The PDK used here is IHP SG13G2 with a modified .lib file: the timing, capacitance and power values were changed, while the .lef, .gds and wire RC files are unchanged. All results below are for the modified .lib, and differ from what the original PDK gives.

File: config.mk
export PLATFORM = ihp-sg13g2
export DESIGN_NAME = subservient_sram_arb
export DESIGN_NICKNAME = d
export VERILOG_FILES = /design/src/rtl/subservient_sram_arb.sv
export SDC_FILE = /design/constraint.sdc
export NUM_CORES = 1
export LEC_CHECK = 0
export BUFFER_PORTS_ARGS = -buffer_cell sg13g2_buf_2
export CAP_MARGIN = 20
export CORE_AREA = 18 18 81 84
export DETAILED_ROUTE_END_ITERATION = 12
export DIE_AREA = 0 0 99 102
export LIB_FILES = /design/modified/sg13g2_stdcell_typ_1p20V_25C.lib
export PLACE_DENSITY = 0.72
export SLEW_MARGIN = 25
export SYNTH_ARGS = -nofsm -noshare
export SYNTH_HDL_FRONTEND = slang
export SYNTH_SLANG_ARGS = --single-unit
File: constraint.sdc
create_clock -name i_clk -period 2.4 [get_ports i_clk]
set_input_delay 0.24 -clock i_clk [delete_from_list [all_inputs] [get_ports i_clk]]
set_output_delay 0.24 -clock i_clk [all_outputs]
set_load 0.05 [all_outputs]
File: src/rtl/subservient_sram_arb.sv
// ============================================================================
// Module   : subservient_sram_arb
// Purpose  : Two-port round-robin arbiter in front of a single-port byte SRAM.
//            Optional conflict counter enabled by SUBSERVIENT_SRAM_ARB_STATS_EN.
// Revision : 1.0 - initial release
// ============================================================================
`default_nettype none

module subservient_sram_arb #(
  parameter int memsize = 512,
  parameter int aw      = $clog2(memsize)
) (
  input  logic          i_clk,
  input  logic          i_rst_n,
  input  logic          i_p0_req,
  input  logic          i_p0_we,
  input  logic [aw-1:0] i_p0_addr,
  input  logic [7:0]    i_p0_wdata,
  output logic          o_p0_gnt,
  output logic          o_p0_rvalid,
  output logic [7:0]    o_p0_rdata,
  input  logic          i_p1_req,
  input  logic          i_p1_we,
  input  logic [aw-1:0] i_p1_addr,
  input  logic [7:0]    i_p1_wdata,
  output logic          o_p1_gnt,
  output logic          o_p1_rvalid,
  output logic [7:0]    o_p1_rdata,
`ifdef SUBSERVIENT_SRAM_ARB_STATS_EN
  output logic [15:0]   o_conflicts,
`endif
  output logic [aw-1:0] o_sram_waddr,
  output logic [7:0]    o_sram_wdata,
  output logic          o_sram_wen,
  output logic [aw-1:0] o_sram_raddr,
  input  logic [7:0]    i_sram_rdata
);

  // r_last_gnt = 1 means port 1 was granted most recently, so port 0 wins a tie
  logic    r_last_gnt;
  logic    r_p0_rvalid;
  logic    r_p1_rvalid;
  logic    w_gnt0;
  logic    w_gnt1;
  logic    w_both;
  logic [aw-1:0] w_addr;

  assign w_both = i_p0_req & i_p1_req;
  assign w_gnt0 = i_rst_n & i_p0_req & (~i_p1_req | r_last_gnt);
  assign w_gnt1 = i_rst_n & i_p1_req & (~i_p0_req | ~r_last_gnt);

  always_ff @(posedge i_clk or negedge i_rst_n) begin
    if (!i_rst_n) begin
      r_last_gnt  <= 1'b1;
      r_p0_rvalid <= 1'b0;
      r_p1_rvalid <= 1'b0;
    end else begin
      if (w_gnt0)
        r_last_gnt <= 1'b0;
      else if (w_gnt1)
        r_last_gnt <= 1'b1;
      r_p0_rvalid <= w_gnt0 & ~i_p0_we;
      r_p1_rvalid <= w_gnt1 & ~i_p1_we;
    end
  end

  // Port 1 owns the SRAM bus whenever port 0 is not granted
  assign w_addr       = w_gnt0 ? i_p0_addr : i_p1_addr;
  assign o_sram_waddr = w_addr;
  assign o_sram_raddr = w_addr;
  assign o_sram_wdata = w_gnt0 ? i_p0_wdata : i_p1_wdata;
  assign o_sram_wen   = (w_gnt0 & i_p0_we) | (w_gnt1 & i_p1_we);

  assign o_p0_gnt    = w_gnt0;
  assign o_p1_gnt    = w_gnt1;
  assign o_p0_rvalid = r_p0_rvalid;
  assign o_p1_rvalid = r_p1_rvalid;
  assign o_p0_rdata  = i_sram_rdata;
  assign o_p1_rdata  = i_sram_rdata;

`ifdef SUBSERVIENT_SRAM_ARB_STATS_EN
  logic [15:0] r_conflicts;

  always_ff @(posedge i_clk or negedge i_rst_n) begin
    if (!i_rst_n)
      r_conflicts <= 16'd0;
    else if (w_both && (r_conflicts != 16'hFFFF))
      r_conflicts <= r_conflicts + 16'd1;
  end

  assign o_conflicts = r_conflicts;
`else
  logic w_unused;
  assign w_unused = w_both;
`endif

endmodule

`default_nettype wire

File: ihp-sg13g2_excerpts/config.mk
# Some lines of ihp-sg13g2/config.mk
# The design's config.mk overrides what is set with ?=.
export DONT_USE_CELLS += \
sg13g2_lgcp_1 \
sg13g2_sighold \
sg13g2_slgcp_1 \
sg13g2_dfrbp_2
export IO_PLACER_V ?= Metal2
export IO_PLACER_H ?= Metal3
export MIN_ROUTING_LAYER    ?= Metal2
export MAX_ROUTING_LAYER    ?= Metal5
File: ihp-sg13g2_excerpts/tech.lef
# Some lines of ihp-sg13g2/lef/sg13g2_tech.lef
LAYER Metal2
  TYPE ROUTING ;
  DIRECTION VERTICAL ;
  PITCH 0.48 ;
  WIDTH 0.20 ;
END Metal2
LAYER Metal3
  TYPE ROUTING ;
  DIRECTION HORIZONTAL ;
  PITCH 0.42 ;
  WIDTH 0.20 ;
END Metal3
LAYER Metal4
  TYPE ROUTING ;
  DIRECTION VERTICAL ;
  PITCH 0.48 ;
  WIDTH 0.20 ;
END Metal4
LAYER Metal5
  TYPE ROUTING ;
  DIRECTION HORIZONTAL ;
  PITCH 0.42 ;
  WIDTH 0.20 ;
END Metal5
# Some lines of ihp-sg13g2/lef/sg13g2_stdcell.lef
SITE CoreSite
  CLASS CORE ;
  SIZE 0.48 BY 3.78 ;
END CoreSite
File: ihp-sg13g2_excerpts/setRC.tcl
# Some lines of ihp-sg13g2/setRC.tcl
# kohm/um and pF/um, for estimates until the routed wires are extracted.
set_layer_rc -layer Metal2 -resistance 2.53519E-03 -capacitance 1.69121E-04
set_layer_rc -layer Metal3 -resistance 1.54329E-03 -capacitance 1.82832E-04
set_layer_rc -layer Metal4 -resistance 6.31424E-04 -capacitance 1.66454E-04
set_layer_rc -layer Metal5 -resistance 6.84051E-04 -capacitance 8.57431E-05
set_wire_rc -signal -resistance 2.07259E-03 -capacitance 1.73072E-04
set_wire_rc -clock -resistance 2.48603E-03 -capacitance 1.44812E-04
File: ihp-sg13g2_excerpts/modified/cells.lib
/* modified .lib: these are not the original PDK's values */
/* An excerpt, not the whole library; the values are the modified ones that the flow read. Cells:
   for some kinds of gate, the type with the most instances after synthesis. It also covers part of
   the worst setup path after synthesis. Some of that path's arcs have their delay table, with only
   the index points near the path's slews and loads. Of an arc's conditions, only those that set its
   delay on the path are kept. Further tables are examples, with their first few index points only.
   Other cells, attributes and tables are omitted. */
/* /design/modified/sg13g2_stdcell_typ_1p20V_25C.lib (modified) */
library (sg13g2_stdcell_typ_1p20V_25C) {
  delay_model : table_lookup;
  capacitive_load_unit (1,pf);
  leakage_power_unit : "1pW";
  time_unit : "1ns";
  voltage_unit : "1V";
  input_threshold_pct_fall : 50;
  input_threshold_pct_rise : 50;
  nom_voltage : 1.2;
  output_threshold_pct_fall : 50;
  output_threshold_pct_rise : 50;
  slew_lower_threshold_pct_fall : 20;
  slew_lower_threshold_pct_rise : 20;
  slew_upper_threshold_pct_fall : 80;
  slew_upper_threshold_pct_rise : 80;
  power_lut_template (POWER_7x7ds1) {
    variable_1 : input_transition_time;
    variable_2 : total_output_net_capacitance;
  }
  lu_table_template (TIMING_DELAY_7x7ds1) {
    variable_1 : input_net_transition;
    variable_2 : total_output_net_capacitance;
  }
  power_lut_template (passive_POWER_7x1ds1) {
    variable_1 : input_transition_time;
  }
  cell (sg13g2_a21oi_1) {
    area : 9.072;
    cell_leakage_power : 109.898;
    pin (Y) {
      direction : "output";
      function : "!((A1*A2)+B1)";
      timing () {
        related_pin : "A1";
        timing_sense : negative_unate;
        timing_type : combinational;
        cell_rise (TIMING_DELAY_7x7ds1) {
          index_1 ("0.0186, 0.0966");
          index_2 ("0.001, 0.0234");
          values ( \
            "0.0731799, 0.278777", \
            "0.113331, 0.329413" \
          );
        }
      }
    }
    pin (A1) {
      direction : "input";
      capacitance : 0.00253169;
    }
    pin (A2) {
      direction : "input";
      capacitance : 0.00256157;
    }
    pin (B1) {
      direction : "input";
      capacitance : 0.00241776;
    }
  }
  cell (sg13g2_and3_1) {
    area : 12.7008;
    cell_leakage_power : 121.729;
    pin (X) {
      direction : "output";
      function : "(A*B*C)";
      timing () {
        related_pin : "A";
        timing_sense : positive_unate;
        timing_type : combinational;
        cell_rise (TIMING_DELAY_7x7ds1) {
          index_1 ("0.0186, 0.0966, 0.174");
          index_2 ("0.001, 0.0234, 0.039");
          values ( \
            "0.123164, 0.226746, 0.286975", \
            "0.166729, 0.271011, 0.331635", \
            "0.198443, 0.304828, 0.365482" \
          );
        }
      }
    }
    pin (A) {
      direction : "input";
      capacitance : 0.00182572;
    }
    pin (B) {
      direction : "input";
      capacitance : 0.00181038;
    }
    pin (C) {
      direction : "input";
      capacitance : 0.00181619;
    }
  }
  cell (sg13g2_buf_1) {
    area : 7.2576;
    cell_leakage_power : 98.1821;
    pin (X) {
      direction : "output";
      function : "A";
      timing () {
        related_pin : "A";
        timing_sense : positive_unate;
        timing_type : combinational;
        cell_rise (TIMING_DELAY_7x7ds1) {
          index_1 ("0.0966, 0.174, 0.3294, 0.6408");
          index_2 ("0.039, 0.0648");
          values ( \
            "0.260381, 0.357332", \
            "0.289363, 0.386477", \
            "0.332351, 0.429026", \
            "0.394358, 0.49091" \
          );
        }
      }
      internal_power () {
        related_pin : "A";
        rise_power (POWER_7x7ds1) {
          index_1 ("0.0186, 0.0966, 0.174");
          index_2 ("0.001, 0.0234");
          values ( \
            "0.00902878, 0.00967658", \
            "0.00860002, 0.00913099", \
            "0.00866004, 0.00904956" \
          );
        }
      }
    }
    pin (A) {
      direction : "input";
      capacitance : 0.00205968;
    }
  }
  cell (sg13g2_buf_16) {
    area : 45.36;
    pin (X) {
      direction : "output";
      function : "A";
      timing () {
        related_pin : "A";
        timing_sense : positive_unate;
        timing_type : combinational;
        cell_fall (TIMING_DELAY_7x7ds1) {
          index_1 ("0.0186, 0.0966");
          index_2 ("0.001, 0.3744");
          values ( \
            "0.0852159, 0.174906", \
            "0.135212, 0.226649" \
          );
        }
      }
    }
    pin (A) {
      direction : "input";
      capacitance : 0.0155154;
    }
  }
  cell (sg13g2_buf_8) {
    area : 23.5872;
    pin (X) {
      direction : "output";
      function : "A";
      timing () {
        related_pin : "A";
        timing_sense : positive_unate;
        timing_type : combinational;
        cell_fall (TIMING_DELAY_7x7ds1) {
          index_1 ("0.0966, 0.174");
          index_2 ("0.001, 0.1872, 0.312");
          values ( \
            "0.135267, 0.225384, 0.273684", \
            "0.168665, 0.261703, 0.310023" \
          );
        }
      }
    }
    pin (A) {
      direction : "input";
      capacitance : 0.00779486;
    }
  }
  cell (sg13g2_dfrbpq_1) {
    area : 48.9888;
    cell_leakage_power : 617.724;
    pin (Q) {
      direction : "output";
      function : "IQ";
      timing () {
        related_pin : "CLK";
        timing_sense : non_unate;
        timing_type : rising_edge;
        cell_fall (TIMING_DELAY_7x7ds1) {
          index_1 ("0.0186, 0.0966");
          index_2 ("0.001, 0.0234");
          values ( \
            "0.25457, 0.345045", \
            "0.316625, 0.407307" \
          );
        }
      }
    }
    pin (CLK) {
      direction : "input";
      capacitance : 0.00188338;
      internal_power () {
        rise_power (passive_POWER_7x1ds1) {
          index_1 ("0.0186, 0.0966, 0.174");
          values ( \
            "0.0135876, 0.0131124, 0.0131449" \
          );
        }
      }
    }
    pin (D) {
      direction : "input";
      capacitance : 0.000965342;
    }
    pin (RESET_B) {
      direction : "input";
      capacitance : 0.00345893;
    }
    ff (IQ,IQN) {
      clear : "RESET_B'";
      clocked_on : "CLK";
      next_state : "D";
    }
  }
  cell (sg13g2_inv_1) {
    area : 5.4432;
    cell_leakage_power : 56.0728;
    pin (Y) {
      direction : "output";
      function : "!(A)";
      timing () {
        related_pin : "A";
        timing_sense : negative_unate;
        timing_type : combinational;
        cell_rise (TIMING_DELAY_7x7ds1) {
          index_1 ("0.0186, 0.0966");
          index_2 ("0.001, 0.0234");
          values ( \
            "0.027968, 0.11546", \
            "0.0541734, 0.173235" \
          );
        }
      }
    }
    pin (A) {
      direction : "input";
      capacitance : 0.00197854;
    }
  }
  cell (sg13g2_mux2_1) {
    area : 18.144;
    pin (X) {
      direction : "output";
      function : "(!S*A0)+(S*A1)";
      timing () {
        related_pin : "S";
        timing_sense : negative_unate;
        timing_type : combinational;
        when : "(A0 * !A1)";
        cell_rise (TIMING_DELAY_7x7ds1) {
          index_1 ("0.0186, 0.0966");
          index_2 ("0.039, 0.0648");
          values ( \
            "0.285609, 0.375202", \
            "0.327383, 0.417094" \
          );
        }
      }
    }
    pin (A0) {
      direction : "input";
      capacitance : 0.00230786;
    }
    pin (A1) {
      direction : "input";
      capacitance : 0.00239423;
    }
    pin (S) {
      direction : "input";
      capacitance : 0.00419176;
    }
  }
  cell (sg13g2_mux2_2) {
    area : 19.9584;
    cell_leakage_power : 216.504;
    pin (X) {
      direction : "output";
      function : "(!S*A0)+(S*A1)";
      internal_power () {
        related_pin : "S";
        rise_power (POWER_7x7ds1) {
          index_1 ("0.0186, 0.0966");
          index_2 ("0.001, 0.0468, 0.078");
          values ( \
            "0.0146289, 0.0155078, 0.0156055", \
            "0.0145918, 0.0154085, 0.0154847" \
          );
        }
      }
    }
    pin (A0) {
      direction : "input";
      capacitance : 0.00230083;
    }
    pin (A1) {
      direction : "input";
      capacitance : 0.00238647;
    }
    pin (S) {
      direction : "input";
      capacitance : 0.00418501;
    }
  }
  cell (sg13g2_nand3_1) {
    area : 9.072;
    cell_leakage_power : 54.9264;
    pin (Y) {
      direction : "output";
      function : "!(A*B*C)";
      timing () {
        related_pin : "C";
        timing_sense : negative_unate;
        timing_type : combinational;
        cell_fall (TIMING_DELAY_7x7ds1) {
          index_1 ("0.0186, 0.0966, 0.174");
          index_2 ("0.001, 0.0234, 0.039");
          values ( \
            "0.0817261, 0.275294, 0.408183", \
            "0.118537, 0.319981, 0.453583", \
            "0.142841, 0.357762, 0.493124" \
          );
        }
      }
    }
    pin (A) {
      direction : "input";
      capacitance : 0.00285097;
    }
    pin (B) {
      direction : "input";
      capacitance : 0.0029794;
    }
    pin (C) {
      direction : "input";
      capacitance : 0.00294938;
    }
  }
  cell (sg13g2_nor2b_1) {
    area : 9.072;
    cell_leakage_power : 98.9961;
    pin (Y) {
      direction : "output";
      function : "!(A+!B_N)";
      timing () {
        related_pin : "A";
        timing_sense : negative_unate;
        timing_type : combinational;
        cell_rise (TIMING_DELAY_7x7ds1) {
          index_1 ("0.0186, 0.0966");
          index_2 ("0.001, 0.0234");
          values ( \
            "0.049804, 0.237004", \
            "0.0821383, 0.286738" \
          );
        }
      }
    }
    pin (A) {
      direction : "input";
      capacitance : 0.00277731;
    }
    pin (B_N) {
      direction : "input";
      capacitance : 0.00215263;
    }
  }
}
The following results are with the modified .lib, not the original.
======== The excerpt's cells in the synthesized netlist ========
instances and area
  cell                          count  area of all instances (um2)
  buf_1                         25     181.4
  mux2_2                        9      179.6
  mux2_1                        8      145.2
  nand3_1                       4      36.3
  dfrbpq_1                      3      147.0
  a21oi_1                       2      18.1
  nor2b_1                       2      18.1
  inv_1                         2      10.9
  buf_16                        1      45.4
  buf_8                         1      23.6
  and3_1                        1      12.7
  types not in the excerpt (3)  3      27.2
  all cells                     61     845.5

======== Worst setup path after synthesis, arc by arc ========
Ideal clock, no wire load.
start of the path
  path kind ............................... register to output
  launch clock arrival .................... 0.0000 ns
arc by arc
  cell      arc       edges         input transition (ns)  fanout  load (pF)  arc delay (ns)  arrival at the output (ns)
  dfrbpq_1  CLK to Q  rise to fall  0.0000                 4       0.0128     0.2874          0.2874
  nand2_2   A to Y    fall to rise  0.0798                 2       0.0061     0.0637          0.3511
  nand3_1   C to Y    rise to fall  0.0497                 1       0.0077     0.1549          0.5060
  buf_8     A to X    fall to fall  0.1261                 10      0.0526     0.1733          0.6793
  buf_16    A to X    fall to fall  0.0520                 10      0.0379     0.1156          0.7949
  mux2_1    S to X    fall to rise  0.0326                 2       0.0521     0.3386          1.1334
  buf_1     A to X    rise to rise  0.2761                 1       0.0500     0.3589          1.4923
end of the path
  arrival ................................. 1.4923 ns
  data required time ...................... 2.1600 ns
  path slack .............................. 0.6677 ns

The following results are with the modified .lib, not the original.
==> results.toml <==
[run_status]
status = "finished, final reports clean"

[clocking]
cts_root_buf = "buf_2"
cts_sinks = 3
cts-htree-levels = 1
cts_tree = "built"
clkTransAtPathRegs_ns = 0.03
clk_latency_ns = 0.18
cts_buffer_depth = 2
cts-resized-gates = 0
hold_buffers = 0
cts_buffers = 3
cts_setup_buffers = 0

[timing]
maxSlewViolCount = 0
drv_fanout = 0
timing.final.crit_share = 0.802
setup_ws_ns = 0.475
fmax_mhz = 519
slew-limit-headroom = 0.884
period_minus_slack_ns = 1.93
tns_ns = 0
setup_viol = 0
worst_slew_pin_slew_ns = 0.290
grt_setup_unrepaired = "no"
hold_viol_final = 0
skew_ns = 0.00123

[grt]
grt_pass1_vias = 533
gr-usage-all-layers = 0.0420
grt_first_pass_wirelength_mm = 4.42
antenna_found_initial = 0
grt.overflow.total = 0
grt_max_degree = 9

[logic_synthesis]
syn-cell-area_um2 = 846
yosys-top-cells-count = "buf_1, mux2_2, mux2_1"
synth_area_per_cell_um2 = 13.9
synth_flop_cell = "dfrbpq_1"
synth_seq_cells = 3
syn_nets = 109
yosys_warnings = 1
synth_cells = 61
synth_top_area_cell = "buf_1"
synth.most_common_cell = "buf_1"
synth_area_leaders = "buf_1, mux2_2, dfrbpq_1"
synth-seq-area-share = 0.174
synth_top_area_frac = 0.215
synth_cell_types = 14

[die]
die_width_um = 99
die_area_um2 = 10100
ioPinCount = 95
die_h_um = 102
rows = 17
taps = 0
initial_utilization = 0.211
core_um2 = 4010

[cells_and_area]
fin_area_um2 = 1280
nNetsFinal = 159
drive_above_1_share = 0.755
fin_util = 0.319
antenna_cells = 0
area_delta_synth_final_pct = 51.1
fin_cells = 110
fill_cells = 276

[setup_path]
crit_chain = "nand2_2 -> nand3_1 -> buf_1 -> mux2_1 -> buf_2"
critical_path_class = "flop to output pin"
rrSetupSlack_ns = 1.31
cp.arrival_ns = 1.69
crit_path_start_kind = "flop"
worstPathMaxFanout = 8
r2r_cells = 3
cp-end-kind = "output pin"
cp_slowest_stage_delay_ns = 0.35
crit_slowest_cell = "dfrbpq_1"
worstPathRequired_ns = 2.16

[power]
peakVddDrop_uv = 630
power_density_nw_per_um2 = 255
p_leak_nw = 163

[place]
dpl.cell_count = 106
place_area_um2 = 1240
dp_hpwl_mm = 2.86
globalplace.congestion = 0.592
place_ws_ns = 0.645
io_buffers = 70

[route]
drc = 0
drtPass1Iterations = 4
routed_via_density = 4.58
drt_iter0_drc = 20
vias = 504
antenna_left = 0
wl_per_cell_um = 28.6
wirelength_mm = 3.14

[worst_hold_path]
whs_path_depth = 2
hold_class = "primary input to flop"

[flow_run]
cap_violations = 0
[per-layer routing]
metal   vias to the layer above  share of wire  routed length [um]  global-route usage
Metal3                        8           0.50                1580              0.0710
Metal1                      278              -                   -                   -
Metal5                        -              0                   0                   0
Metal4                        0         0.0057                  18                   0
Metal2                      218           0.49                1550              0.0997
[layout by cell type, fill, tap and decap left out]
cell type / n
a21oi_1: 2
nand2_2: 1
mux2_1: 8
inv_1: 3
mux2_2: 9
dfrbpq_1: 3
and3_1: 1
nand2b_1: 1
nor2_1: 1
buf_2: 73
nand3_1: 4
buf_1: 2
nor2b_1: 2
[worst max-delay path, delay by kind of cell, from the launching register on]
| family | cells | cell delay (ns) |
|---|---|---|
| simple gates | 2 | 0.37 |
| flops | 1 | 0.35 |
| buf+inv | 2 | 0.53 |
| mux | 1 | 0.25 |
[final cells by class]
type	instances	area [um2]	share of cell area
Clock buffer	3	27.2	0.0213
Sequential cell	3	147	0.115
Clock inverter	1	5.44	0.00426
Timing Repair Buffer	72	650	0.509
Multi-Input combinational cell	29	437	0.342
Inverter	2	10.9	0.00852
[power by group]
group / switching (mW) / internal [mW]
Clock: 0.0130 / 0.0399
Combinational: 0.0948 / 0.0851
Sequential: 0.00270 / 0.0894
[flip-flops by register name, summed over array words and instances (netlist names)]
register and cells:
o_p0_rvalid 1, o_p1_rvalid 1, r_last_gnt 1
[cell families after synthesis]
family | synth area share
simple gates | 0.112
mux | 0.384
compound gates | 0.0215
buf+inv | 0.309
flops | 0.174
[metrics by stage]
step / power, mW / hold WS, ns
final: 0.325 / 0.236
after global routing: 0.339 / 0.218
after CTS: 0.327 / 0.226
after detailed placement: 0.273 / 0.426
after global placement: 0.270 / 0.431
after floorplan: 0.244 / 0.322
[path summary, 6_finish.rpt]
kind                       startpoint         endpoint
max in group asynchronous     i_rst_n      o_p1_rvalid
hold reg to reg            r_last_gnt       r_last_gnt
setup reg to reg           r_last_gnt      o_p1_rvalid
setup / recovery           r_last_gnt  o_sram_waddr[4]
min in group asynchronous     i_rst_n       r_last_gnt
hold / removal                i_p1_we      o_p1_rvalid
Power figures use the tool's default switching activity.
